`src/rtl/sideband_pkg.sv`:
```
// Shared types, limits and the arbitration helper for the sideband interrupt front-end.
package sideband_pkg;

    typedef enum logic [1:0] {
        IDLE,
        REQ,
        ACKD
    } sb_irq_state_e;

    localparam int unsigned NUM_IRQ_MAX = 32;

    // Lowest set index wins; returns 0 for an empty vector (callers gate on nonzero).
    function automatic logic [4:0] find_first_set(input logic [NUM_IRQ_MAX-1:0] vec);
        logic [4:0] idx;
        logic       found;
        idx   = '0;
        found = 1'b0;
        for (int unsigned i = 0; i < NUM_IRQ_MAX; i++) begin
            if (vec[i] && !found) begin
                idx   = 5'(i);
                found = 1'b1;
            end
        end
        return idx;
    endfunction

endpackage

```
`src/rtl/sideband_sync.sv`:
```
// Single-bit, reset-to-0 multi-flop synchroniser for one asynchronous sideband line.
module sideband_sync #(
    parameter int SYNC_STAGES = 2
) (
    input  logic clk,
    input  logic rst_n,
    input  logic d_i,
    output logic q_o
);

    logic [SYNC_STAGES-1:0] sync_q;
    logic [SYNC_STAGES-1:0] sync_d;

    always_comb begin
        sync_d = {sync_q[SYNC_STAGES-2:0], d_i};
    end

    always_ff @(posedge clk or negedge rst_n) begin
        if (!rst_n) begin
            sync_q <= '0;
        end else begin
            sync_q <= sync_d;
        end
    end

    assign q_o = sync_q[SYNC_STAGES-1];

endmodule

```
`src/rtl/sideband_irq_ctrl.sv`:
```
// Sideband interrupt front-end: per-line sync and edge/level capture, fixed-priority
// arbitration, and a one-at-a-time req/ack handshake towards the core.
module sideband_irq_ctrl
    import sideband_pkg::*;
#(
    parameter  int NUM_IRQ     = 16,
    parameter  int SYNC_STAGES = 2,
    localparam int ID_W        = $clog2(NUM_IRQ)
) (
    input  logic               clk,
    input  logic               rst_n,
    input  logic [NUM_IRQ-1:0] irq_i,
    input  logic [NUM_IRQ-1:0] irq_edge_i,
    input  logic [NUM_IRQ-1:0] irq_en_i,
    output logic               irq_req_o,
    output logic [ID_W-1:0]    irq_id_o,
    input  logic               irq_ack_i,
    output logic [NUM_IRQ-1:0] irq_pending_o
);

    logic [1:0]             rst_sync_q;
    logic [1:0]             rst_sync_d;
    logic                   rst_int_n;

    logic [NUM_IRQ-1:0]     sync_s;
    logic [NUM_IRQ-1:0]     prev_q;
    logic [NUM_IRQ-1:0]     prev_d;
    logic [NUM_IRQ-1:0]     pending_q;
    logic [NUM_IRQ-1:0]     pending_d;
    logic [NUM_IRQ_MAX-1:0] elig_ext;

    sb_irq_state_e          state_q;
    sb_irq_state_e          state_d;
    logic                   req_q;
    logic                   req_d;
    logic [ID_W-1:0]        id_q;
    logic [ID_W-1:0]        id_d;
    logic                   ack_clr;

    // Reset asserts asynchronously everywhere but releases on a clock edge.
    always_comb begin
        rst_sync_d = {rst_sync_q[0], 1'b1};
    end

    always_ff @(posedge clk or negedge rst_n) begin
        if (!rst_n) begin
            rst_sync_q <= '0;
        end else begin
            rst_sync_q <= rst_sync_d;
        end
    end

    assign rst_int_n = rst_sync_q[1];

    for (genvar g = 0; g < NUM_IRQ; g++) begin : g_sync
        sideband_sync #(
            .SYNC_STAGES(SYNC_STAGES)
        ) u_sync (
            .clk  (clk),
            .rst_n(rst_int_n),
            .d_i  (irq_i[g]),
            .q_o  (sync_s[g])
        );
    end

    assign ack_clr = (state_q == REQ) && irq_ack_i;

    // A fresh rise outranks the ack-clear so an event arriving at ack is kept.
    always_comb begin
        prev_d    = sync_s;
        pending_d = pending_q;
        for (int unsigned i = 0; i < NUM_IRQ; i++) begin
            if (irq_edge_i[i]) begin
                if (sync_s[i] && !prev_q[i]) begin
                    pending_d[i] = 1'b1;
                end else if (ack_clr && (id_q == ID_W'(i))) begin
                    pending_d[i] = 1'b0;
                end
            end else begin
                pending_d[i] = sync_s[i];
            end
        end
    end

    always_comb begin
        elig_ext              = '0;
        elig_ext[NUM_IRQ-1:0] = pending_q & irq_en_i;
    end

    always_comb begin
        state_d = state_q;
        req_d   = req_q;
        id_d    = id_q;
        case (state_q)
            IDLE: begin
                if (elig_ext != '0) begin
                    id_d    = ID_W'(find_first_set(elig_ext));
                    req_d   = 1'b1;
                    state_d = REQ;
                end
            end
            REQ: begin
                if (irq_ack_i) begin
                    req_d   = 1'b0;
                    state_d = ACKD;
                end
            end
            ACKD: begin
                state_d = IDLE;
            end
            default: begin
                req_d   = 1'b0;
                state_d = IDLE;
            end
        endcase
    end

    always_ff @(posedge clk or negedge rst_int_n) begin
        if (!rst_int_n) begin
            prev_q    <= '0;
            pending_q <= '0;
            state_q   <= IDLE;
            req_q     <= 1'b0;
            id_q      <= '0;
        end else begin
            prev_q    <= prev_d;
            pending_q <= pending_d;
            state_q   <= state_d;
            req_q     <= req_d;
            id_q      <= id_d;
        end
    end

    assign irq_req_o     = req_q;
    assign irq_id_o      = id_q;
    assign irq_pending_o = pending_q;

endmodule

```
`config.mk`:
```
export PLATFORM = asap7
export DESIGN_NAME = sideband_irq_ctrl
export DESIGN_NICKNAME = d
export VERILOG_FILES = /design/src/rtl/sideband_pkg.sv /design/src/rtl/sideband_sync.sv /design/src/rtl/sideband_irq_ctrl.sv
export SDC_FILE = /design/constraint.sdc
export NUM_CORES = 1
export LEC_CHECK = 0
export ABC_AREA = 1
export BUFFER_PORTS_ARGS = -buffer_cell BUFx4_ASAP7_75t_R
export CAP_MARGIN = 20
export CORE_MARGIN = 1
export CORE_UTILIZATION = 34
export CORNER = TC
export CTS_CLUSTER_DIAMETER = 20
export DETAILED_ROUTE_END_ITERATION = 10
export PLACE_DENSITY_LB_ADDON = 0.08
export SLEW_MARGIN = 10
export SYNTH_ARGS = -nofsm -noshare
export SYNTH_HDL_FRONTEND = slang
export SYNTH_HIERARCHICAL = 1
export SYNTH_MINIMUM_KEEP_SIZE = 0
export SYNTH_SLANG_ARGS = --single-unit
```
`constraint.sdc`:
```
# times in ps, capacitances in fF
create_clock -name clk -period 320 [get_ports clk]
set_clock_uncertainty 5 [all_clocks]
set_input_delay 16 -clock clk [delete_from_list [all_inputs] [get_ports clk]]
set_output_delay 16 -clock clk [all_outputs]
set_load 2 [all_outputs]
```
# After elaboration in Yosys (flattened, before gate mapping)
# Index checks and enable logic that the tools add are counted.
op_classes:
  bitwise: 2
  n_mux: 114
  mul: 0
  n_eq_ne: 35
  n_addsub: 0
  n_reduce_logical: 85
  div: 0
  order_cmp: 0
  shift: 0
ops:
  columns: ["op", "count"]
  rows:
  - ["1-bit two-way mux", 96]
  - ["4-bit two-way mux", 14]
  - ["1-bit logical AND", 48]
  - ["3-bit by 1-bit != test with 1-bit output, second input constant", 16]
  - ["4-bit equality test, second input constant", 8]
  - ["32-bit nonzero test", 1]
  - ["1-bit logical NOT", 31]
  - ["16-bit AND", 1]
  - ["4-bit by 3-bit equality test with 1-bit output, second input constant", 4]
  - ["4-bit by 2-bit equality test with 1-bit output, second input constant", 2]
  - ["4-bit by 1-bit equality test with 1-bit output, second input constant", 1]
  - ["4-bit logical NOT", 1]
  - ["2-bit two-way mux", 2]
  - ["2-bit != test, second input constant", 2]
  - ["2-bit one-hot mux with 2 select lines", 1]
  - ["2-bit AND reduction", 2]
  - ["1-bit one-hot mux with 3 select lines", 1]
  - ["3-bit AND reduction", 1]
  - ["2-bit by 1-bit equality test with 1-bit output, second input constant", 1]
  - ["2-bit equality test, second input constant", 1]
  - ["2-bit logical NOT", 1]
  - ["1-bit inverter", 1]
word_totals:
  mem_bits_rw: 0
  regBits: 73
  in_bits: 51
  memories: 0
  elab_cells: 273
  out_inout_bits: 21
  latchBits: 0
  romBits: 0

# Depth between registers and ports, before layout
# Gate-level depths: netlist (run 1).
logic_depth:
  word_depth: 77
  ltp_mapped: 10
  mapped_depth_nobuf: 10

# By module
# Netlist (run 1), hierarchy kept.
modules_own_cells:
  columns: ["module", "seq_area_each_um2", "area_each_um2", "n_inst", "cells_per_inst"]
  rows:
  - ["sideband_irq_ctrl", 15.542, 33.476, 1, 241]
  - ["sideband_sync", 0.758, 0.948, 16, 5]

# Least setup slack after synthesis (run 1)
# Ideal clock, no wire load.
synth_path:
  path_kind: "register to register"
  from: "register pending_q[7] (netlist: irq_pending_o[7])"
  to: "register id_q[0] (netlist: irq_id_o[0])"
  path_stages_with_launch: 10
  path_slack_ps: 50.4
  synth_period_minus_slack_ps: 269.6
  setup_ps: 22.3
  arrival_time_ps: 242.2
  t_required_ps: 292.7
  path_buffers: 0
  path_cell_list: "DFFASRHQNx1 -> INVx4 -> NAND2x2 -> NAND2x2 -> NOR2x2 -> NAND2x2 -> NOR2x1 -> AOI21x1 -> OAI21x1 -> NAND2x2"
synth_via:
  elab_chain_cells: 43
  word_cells_on_any_way: 53
  classes_between: "33 x mux; 1 x bitwise; 19 x reduce/logical"
synth_lines:
  columns: ["element", "line_no", "rtl"]
  rows:
  - ["start, declared", "sideband_irq_ctrl.sv:28", "logic [NUM_IRQ-1:0] pending_q;"]
  - ["start signal, assigned", "sideband_irq_ctrl.sv:127", "pending_q <= pending_d;"]
  - ["16-bit AND *", "sideband_irq_ctrl.sv:87", "elig_ext[NUM_IRQ-1:0] = pending_q & irq_en_i;"]
  - ["1-bit logical AND", "sideband_pkg.sv:19", "if (vec[i] && !found) begin"]
  - ["1-bit two-way mux", "sideband_pkg.sv:19", null]
  - ["1-bit two-way mux", "sideband_irq_ctrl.sv:96", "if (elig_ext != '0) begin"]
  - ["1-bit two-way mux", "sideband_irq_ctrl.sv:94", "case (state_q)"]
  - ["1-bit logical NOT", "sideband_pkg.sv:19", null]
  - ["1-bit logical AND", "sideband_pkg.sv:19", null]
  - ["1-bit two-way mux", "sideband_pkg.sv:19", null]
  - ["(+27 left out)", null, null]
  - ["1-bit logical NOT", "sideband_pkg.sv:19", null]
  - ["1-bit logical AND", "sideband_pkg.sv:19", null]
  - ["1-bit two-way mux", "sideband_pkg.sv:19", null]
  - ["1-bit two-way mux", "sideband_irq_ctrl.sv:96", null]
  - ["1-bit two-way mux", "sideband_irq_ctrl.sv:94", null]
  - ["1-bit logical NOT", "sideband_pkg.sv:19", null]
  - ["1-bit logical AND", "sideband_pkg.sv:19", null]
  - ["4-bit two-way mux", "sideband_pkg.sv:19", null]
  - ["end signal, assigned", "sideband_irq_ctrl.sv:130", "id_q <= id_d;"]
  - ["end, declared", "sideband_irq_ctrl.sv:36", "logic [ID_W-1:0] id_q;"]
# Mark *: on every way between the ends. The rest lies on a longest branch, timed or not. The select of a mux whose other input is x is not followed.
# A chain may end at the register's enable or synchronous reset.

# Worst setup path after layout (run 1)
layout_path:
  from: "register pending_q[7] (netlist: irq_pending_o[7])"
  to: "register id_q[1] (netlist: irq_id_o[1])"
# The elaborated chain is that of the path after synthesis.

==> results of run 1 <==
## power groups by stage
stage	Clock, mW	Sequential, mW	Combinational (mW)
2_1_floorplan	0	0.277	0.145
3_3_place_gp	0	0.288	0.192
3_5_place_dp	0	0.288	0.193
4_1_cts	0.206	0.282	0.211
5_1_grt	0.215	0.284	0.224
6_report	0.200	0.282	0.211
## per-layer routing
layer / GRT usage / vias to the layer above / routed length (um)
M7: 0 / - / 0
M6: 0 / 0 / 0
M5: 0.03732 / 0 / 61
M4: 0.02410 / 56 / 59
M3: 0.1206 / 127 / 437
M2: 0.1252 / 1795 / 332
M1: - / 1354 / -
## worst register-to-register path, stage by stage (launching register included)
cell                     delay [ps]
DFFASRHQNx1_ASAP7_75t_R          76
INVx4_ASAP7_75t_R                20
NAND2x2_ASAP7_75t_R              13
NAND2x2_ASAP7_75t_R              15
NOR2x2_ASAP7_75t_R               17
NAND2x2_ASAP7_75t_R              18
NOR2x1_ASAP7_75t_R               13
AOI21x1_ASAP7_75t_R              45
OAI21x1_ASAP7_75t_R              31
NAND2x2_ASAP7_75t_R              14
## path summary, 6_finish.rpt
check | end | from | slack (ps) | cells after the start
min | g_sync[2].u_sync/sync_q[0] | irq_i[2] | 5 | 4
max in group asynchronous | irq_pending_o[15] | rst_sync_q[1] | 206 | 2
min reg2reg | rst_sync_q[1] | rst_sync_q[0] | 42 | 1
max | irq_id_o[1] | irq_pending_o[7] | 36 | 9
min in group asynchronous | rst_sync_q[0] | rst_n | 16 | 6
max reg2reg | irq_id_o[1] | irq_pending_o[7] | 36 | 9
## cell type report
| type | instances | share of cell area |
|---|---|---|
| Clock buffer | 14 | 0.02493 |
| Sequential cell | 73 | 0.3943 |
| Tie cell | 74 | 0.04612 |
| Tap cell | 88 | 0.03656 |
| Multi-Input combinational cell | 140 | 0.2111 |
| Clock inverter | 2 | 0.002908 |
| Timing Repair Buffer | 173 | 0.2104 |
| Inverter | 88 | 0.07374 |
## cell families after synthesis
| logic type | share of synthesized area |
|---|---|
| buf+inv | 0.1112 |
| simple gates | 0.1589 |
| flops | 0.5689 |
| compound gates | 0.1457 |
| other cells | 0.01529 |
## synth_stat cells, types with 4 or more instances
cell type                instances
DFFASRHQNx1_ASAP7_75t_R         73
TIEHIx1_ASAP7_75t_R             17
AND3x1_ASAP7_75t_R              23
OAI21x1_ASAP7_75t_R             40
INVx3_ASAP7_75t_R               36
NOR2x1_ASAP7_75t_R              10
AND2x2_ASAP7_75t_R               4
AO21x1_ASAP7_75t_R               4
INVx1_ASAP7_75t_R               41
AOI22x1_ASAP7_75t_R              5
NAND2x1_ASAP7_75t_R             30
AOI21x1_ASAP7_75t_R              6
INVx2_ASAP7_75t_R                8
NAND2x2_ASAP7_75t_R              7
## state kept, by name, summed over array words and instances, names as in the netlist
signal / cells
irq_pending_o: 16
g_sync.u_sync/sync_q: 32
state_q: 2
prev_q: 16
rst_sync_q: 2
irq_id_o: 4
irq_req_o: 1
## metrics by stage
stage                     std cells  setup WS, ps  cell area, um^2
after floorplan                 378         50.45            51.13
after global placement          536         43.42            60.94
after CTS                       642         36.77            69.46
final                           652         35.66            70.19
after detailed placement        536         38.73            60.94
after global routing            652         24.50            70.19
## what timing repair did
| item | in CTS | in global routing |
|---|---|---|
| gates resized for setup | 0 | 0 |
| hold endpoints to repair | 37 | 10 |
| hold buffers | 90 | 10 |
==> run_results.csv, run 1 <==
group,metric,value,unit
outcome,outcome,"complete, no violations",
critical_path,setup.worst_path.end_class,"flip-flop",
sta,timing.max_slew.rel_slack,0.7213,
detailed_routing,via_per_inst,5.110,
clock_network,numClockSinks,73,
detailed_routing,drc,0,
global_routing,grt_usage,0.06230,
finish,register_area,27.67,um^2
synth,synth_seq_cells,73,
detailed_routing,number_of_search_and_repair_iterations_in_the_first_detailed_routing_pass,2,
finish,area_growth,44.30,%
critical_path,worstPathRequired,360,ps
clock_network,worst_setup_hold_path_clk_slew,23,ps
synth,warnings_from_yosys,48,
clock_network,cts_buffer_depth,2,
global_routing,grt_start_max_net_pins,42,
sta,timing_max_transition_violations_final,0,
pwr,total_switching_power,0.2420,mW
detailed_routing,dr_total_vias,3332,
clock_network,cts_buffers,9,
pwr,total_power,0.6933,mW
floorplanning,start_util,0.3431,
clock_network,insertion_delay,64,ps
sta,worstMarginPinSlew,89.20,ps
run,timing.max_cap.violations,0,
sta,timing_hold_violations_final,0,
finish,multiInputGateArea,14.81,um^2
detailed_routing,detail_route.wirelength,891,um
sta,fmaxAchievable,3517,MHz
critical_path,cp.buffers_inverters,1,
placement,port-buffer-count,71,
synth,async_flop_share,1.000,
critical_path,critical_path.cell_chain,"INVx4, NAND2x2, NAND2x2, NOR2x2, NAND2x2, NOR2x1, AOI21x1, OAI21x1, NAND2x2",
global_routing,overflow,0,
clock_network,cts_max_level,3,
clock_network,root_buffer_cell,"BUFx4_ASAP7_75t_R",
finish,layout_commonest_cell,"BUFx2_ASAP7_75t_R",
global_routing,grt_pass1_wl,1501,um
synth,synth_area_leaders,"DFFASRHQNx1_ASAP7_75t_R, OAI21x1_ASAP7_75t_R, INVx3_ASAP7_75t_R",
sta,rsz0062_at_grt,"no",
critical_path,critical_path_top_delay_cell,"DFFASRHQNx1_ASAP7_75t_R",
finish,antenna_cells,0,
hold_path,hp-class,"primary input to flip-flop",
detailed_routing,first_iter_violations,60,
critical_path,critical-path-top-cell-by-count,"NAND2x2_ASAP7_75t_R",
pwr,p_leak,46.44,nW
synth,cell_accounting_for_the_most_synthesized_area,"DFFASRHQNx1_ASAP7_75t_R",
sta,post-route-period-util,0.8886,
synth,ys_seq_area_frac,0.5689,
synth,ys_types,24,
clock_network,tritoncts_clock_tree,"done",
pwr,internal_dissipation,0.4513,mW
placement,dp.final_hpwl,660.7,um
critical_path,start_kind,"flip-flop",
synth,synthCells,321,
global_routing,grt_pass1_vias,3326,
finish,filler_cells_inserted,800,
critical_path,worst-endpoint-arrival,325,ps
synth,synth_flop_cell,"DFFASRHQNx1_ASAP7_75t_R",
critical_path,largest_delay_contributor_family_on_the_critical_path,"simple AND/OR/NAND/NOR gates",
floorplanning,die_y,13.96,um
pwr,power.clock.fraction,0.289,
pwr,p_seq_frac,0.406,
synth,synth_top_area_frac,0.5689,
finish,layout-drive-gt1-share,0.4486,
sta,hold_slack,4.750,ps
finish,most-common-layout-cells,"BUFx2_ASAP7_75t_R, BUFx4_ASAP7_75t_R, TIEHIx1_ASAP7_75t_R, DFFASRHQNx1_ASAP7_75t_R",
pwr,powerDensity,9878,mW/mm^2
pwr,power.share.combinational,0.305,
sta,timing.setup.tns,0,ps
sta,setup_viol_count_final,0,
critical_path,crit_fanout,7,
finish,finish.utilization,0.4951,
floorplanning,die-width,13.96,um
finish,nNetsFinal,610,
pwr,power.ir.vdd_worst,2691,uV
clock_network,post_cts_setup_buffers,0,
floorplanning,placeableCoreArea,141.8,um^2
sta,finalCriticalPeriod,284.3,ps
detailed_routing,final_antenna_net_count,0,
pwr,swShare,0.3491,
detailed_routing,detail_route.wl_per_cell,1.367,um
synth,synth.avg_cell_area,0.1515,um^2
critical_path,setup.worst_path.class,"flip-flop to flip-flop",
critical_path,critical_path.max_stage_delay,76,ps
floorplanning,core.rowCount,44,
synth,netlist_area_pre_place,48.64,um^2
placement,routabilityCongestion,0.5238,
floorplanning,floorplan.die_area,194.9,um^2
floorplanning,design.portCount,72,
Power figures use the tool's default switching activity.
==> inputs of run 2 (changes only) <==
--- a/config.mk
+++ b/config.mk
@@ -13,7 +13,7 @@
 export CORNER = TC
 export CTS_CLUSTER_DIAMETER = 20
 export DETAILED_ROUTE_END_ITERATION = 10
-export PLACE_DENSITY_LB_ADDON = 0.08
+export PLACE_DENSITY_LB_ADDON = 0.3
 export SLEW_MARGIN = 10
 export SYNTH_ARGS = -nofsm -noshare
 export SYNTH_HDL_FRONTEND = slang
==> run_results.csv, run 2 (synthesis results as in run 1) <==
group,metric,value,unit
outcome,outcome,"complete, no violations",
detailed_routing,via_per_inst,5.168,
global_routing,grt_pass1_vias,3413,
sta,rsz0062_at_grt,"no",
hold_path,hold_depth,4,
finish,antenna_cells,0,
pwr,p_seq_frac,0.421,
placement,post-place-cells,535,
finish,layout_commonest_cell,"BUFx2_ASAP7_75t_R",
finish,filler_cells_inserted,736,
pwr,p_leak,45.18,nW
finish,final_area,69.09,um^2
clock_network,worst_setup_hold_path_clk_slew,23,ps
placement,routabilityCongestion,0.5427,
finish,layout-drive-gt1-share,0.4376,
critical_path,r2r.worst_path.cells,9,
pwr,swShare,0.3603,
finish,nNetsFinal,599,
sta,finalCriticalPeriod,286.1,ps
sta,worstMarginPinSlew,124.4,ps
pwr,total_switching_power,0.2410,mW
clock_network,cts_max_level,3,
detailed_routing,drc,0,
run,timing.max_cap.violations,0,
global_routing,overflow,0,
global_routing,grt_pass1_wl,1478,um
placement,dp.final_hpwl,663.6,um
detailed_routing,dr_total_vias,3313,
pwr,power.ir.vdd_worst,1935,uV
clock_network,insertion_delay,63,ps
detailed_routing,detail_route.wirelength,876,um
detailed_routing,number_of_search_and_repair_iterations_in_the_first_detailed_routing_pass,3,
floorplanning,design.portCount,72,
floorplanning,floorplan.die_area,194.9,um^2
placement,port-buffer-count,71,
detailed_routing,first_iter_violations,79,
critical_path,worst-endpoint-arrival,326,ps
sta,timing_hold_violations_final,0,
global_routing,grt_start_max_net_pins,45,
critical_path,setup.worst_path.end_class,"flip-flop",
clock_network,root_buffer_cell,"BUFx4_ASAP7_75t_R",
sta,timing_max_transition_violations_final,0,
hold_path,hp-class,"primary input to flip-flop",
placement,placement.cell_area,60.86,um^2
sta,timing.max_slew.rel_slack,0.6111,
floorplanning,core.rowCount,44,
critical_path,start_kind,"flip-flop",
pwr,internal_dissipation,0.4278,mW
critical_path,crit_start,"irq_pending_o[7]",
sta,setup_viol_count_final,0,
sta,fmaxAchievable,3495,MHz
finish,most-common-layout-cells,"BUFx2_ASAP7_75t_R, BUFx4_ASAP7_75t_R, TIEHIx1_ASAP7_75t_R, DFFASRHQNx1_ASAP7_75t_R",
critical_path,regToRegStartpoint,"irq_pending_o[7]",
detailed_routing,final_antenna_net_count,0,
finish,largest_register_ffs,32,
clock_network,cts_buffer_depth,2,
sta,post-route-period-util,0.8940,
clock_network,postCtsResizedCells,0,
floorplanning,placeableCoreArea,141.8,um^2
floorplanning,die_y,13.96,um
critical_path,crit_fanout,7,
pwr,power.share.combinational,0.313,
pwr,powerDensity,9680,mW/mm^2
floorplanning,start_util,0.3431,
finish,area_growth,42.06,%
sta,timing.setup.tns,0,ps
pwr,power.clock.fraction,0.267,
global_routing,grt_usage,0.06089,
floorplanning,die-width,13.96,um
clock_network,cts_buffers,9,
critical_path,setup.worst_path.class,"flip-flop to flip-flop",
clock_network,tritoncts_clock_tree,"done",
clock_network,numClockSinks,73,
detailed_routing,detail_route.wl_per_cell,1.367,um
finish,layout.cells.non_filler,641,
critical_path,worstPathRequired,360,ps
finish,largest-register,"g_sync.u_sync/sync_q",
hold_path,hold_start,"irq_i[1]",
clock_network,post_cts_setup_buffers,0,
## run 2: changes by cell type in the layout (fill, tap and decap cells not counted), sizes merged
cell,previous run,this run
INV,90,92
BUF,187,174
## run 2: routing by layer
| metal | vias to the layer above | GRT usage | wire length [um] |
|---|---|---|---|
| M1 | 1332 | - | - |
| M2 | 1790 | 0.1216 | 328 |
| M3 | 137 | 0.1194 | 426 |
| M4 | 54 | 0.02492 | 68 |
| M5 | 0 | 0.03391 | 53 |
| M6 | 0 | 0 | 0 |
| M7 | - | 0 | 0 |
## run 2: cell type report
type	instances	area [um^2]	share of cell area
flip-flops and latches	73	27.67	0.4005
multi-input cells	140	14.81	0.2144
repair buffers	162	13.95	0.2019
inverters	88	5.176	0.07491
tie cells	74	3.237	0.04685
well taps	88	2.566	0.03714
clock buffers	12	1.371	0.01984
clock inverters	4	0.3062	0.004431
## run 2: path summary, 6_finish.rpt
| path | slack, ps | endpoint |
|---|---|---|
| setup reg to reg | 34 | irq_id_o[1] |
| hold reg to reg | 42 | g_sync[4].u_sync/sync_q[1] |
| setup / recovery | 34 | irq_id_o[1] |
| hold / removal | 5 | g_sync[1].u_sync/sync_q[0] |
| min in group asynchronous | 17 | rst_sync_q[0] |
| max in group asynchronous | 135 | irq_pending_o[6] |
## run 2: critical path, cell delays in order, from the launching register on
cell and delay [ps]:
DFFASRHQNx1_ASAP7_75t_R 76, INVx4_ASAP7_75t_R 19, NAND2x2_ASAP7_75t_R 13, NAND2x2_ASAP7_75t_R 15, NOR2x2_ASAP7_75t_R 17, NAND2x2_ASAP7_75t_R 18, NOR2x1_ASAP7_75t_R 13, AOI21x1_ASAP7_75t_R 46
OAI21x1_ASAP7_75t_R 30, NAND2x2_ASAP7_75t_R 14
## run 2: what timing repair did
item / in CTS / in global routing
hold buffers: 87 / 3
endpoints found under the setup margin: 0 / 0
endpoints found under the hold margin: 37 / 3
## run 2: through the flow
step                      worst slack, ps  hold slack (ps)  power [mW]  utilization
after floorplan                     50.45           -10.16      0.4217            -
after global placement              44.31            8.383      0.4777       0.4292
after detailed placement            36.58            8.548      0.4807       0.4292
after CTS                           34.82           0.8033      0.6734       0.4858
after global routing                23.17           0.1919      0.6951       0.4874
final                               33.91            4.632      0.6688       0.4874
## run 2: power by group through the flow
stage	Sequential [mW]	Clock [mW]	Combinational, mW
after floorplan	0.277	0	0.145
after global placement	0.287	0	0.190
after detailed placement	0.288	0	0.192
after CTS	0.282	0.181	0.210
after global routing	0.284	0.190	0.222
final	0.281	0.178	0.209
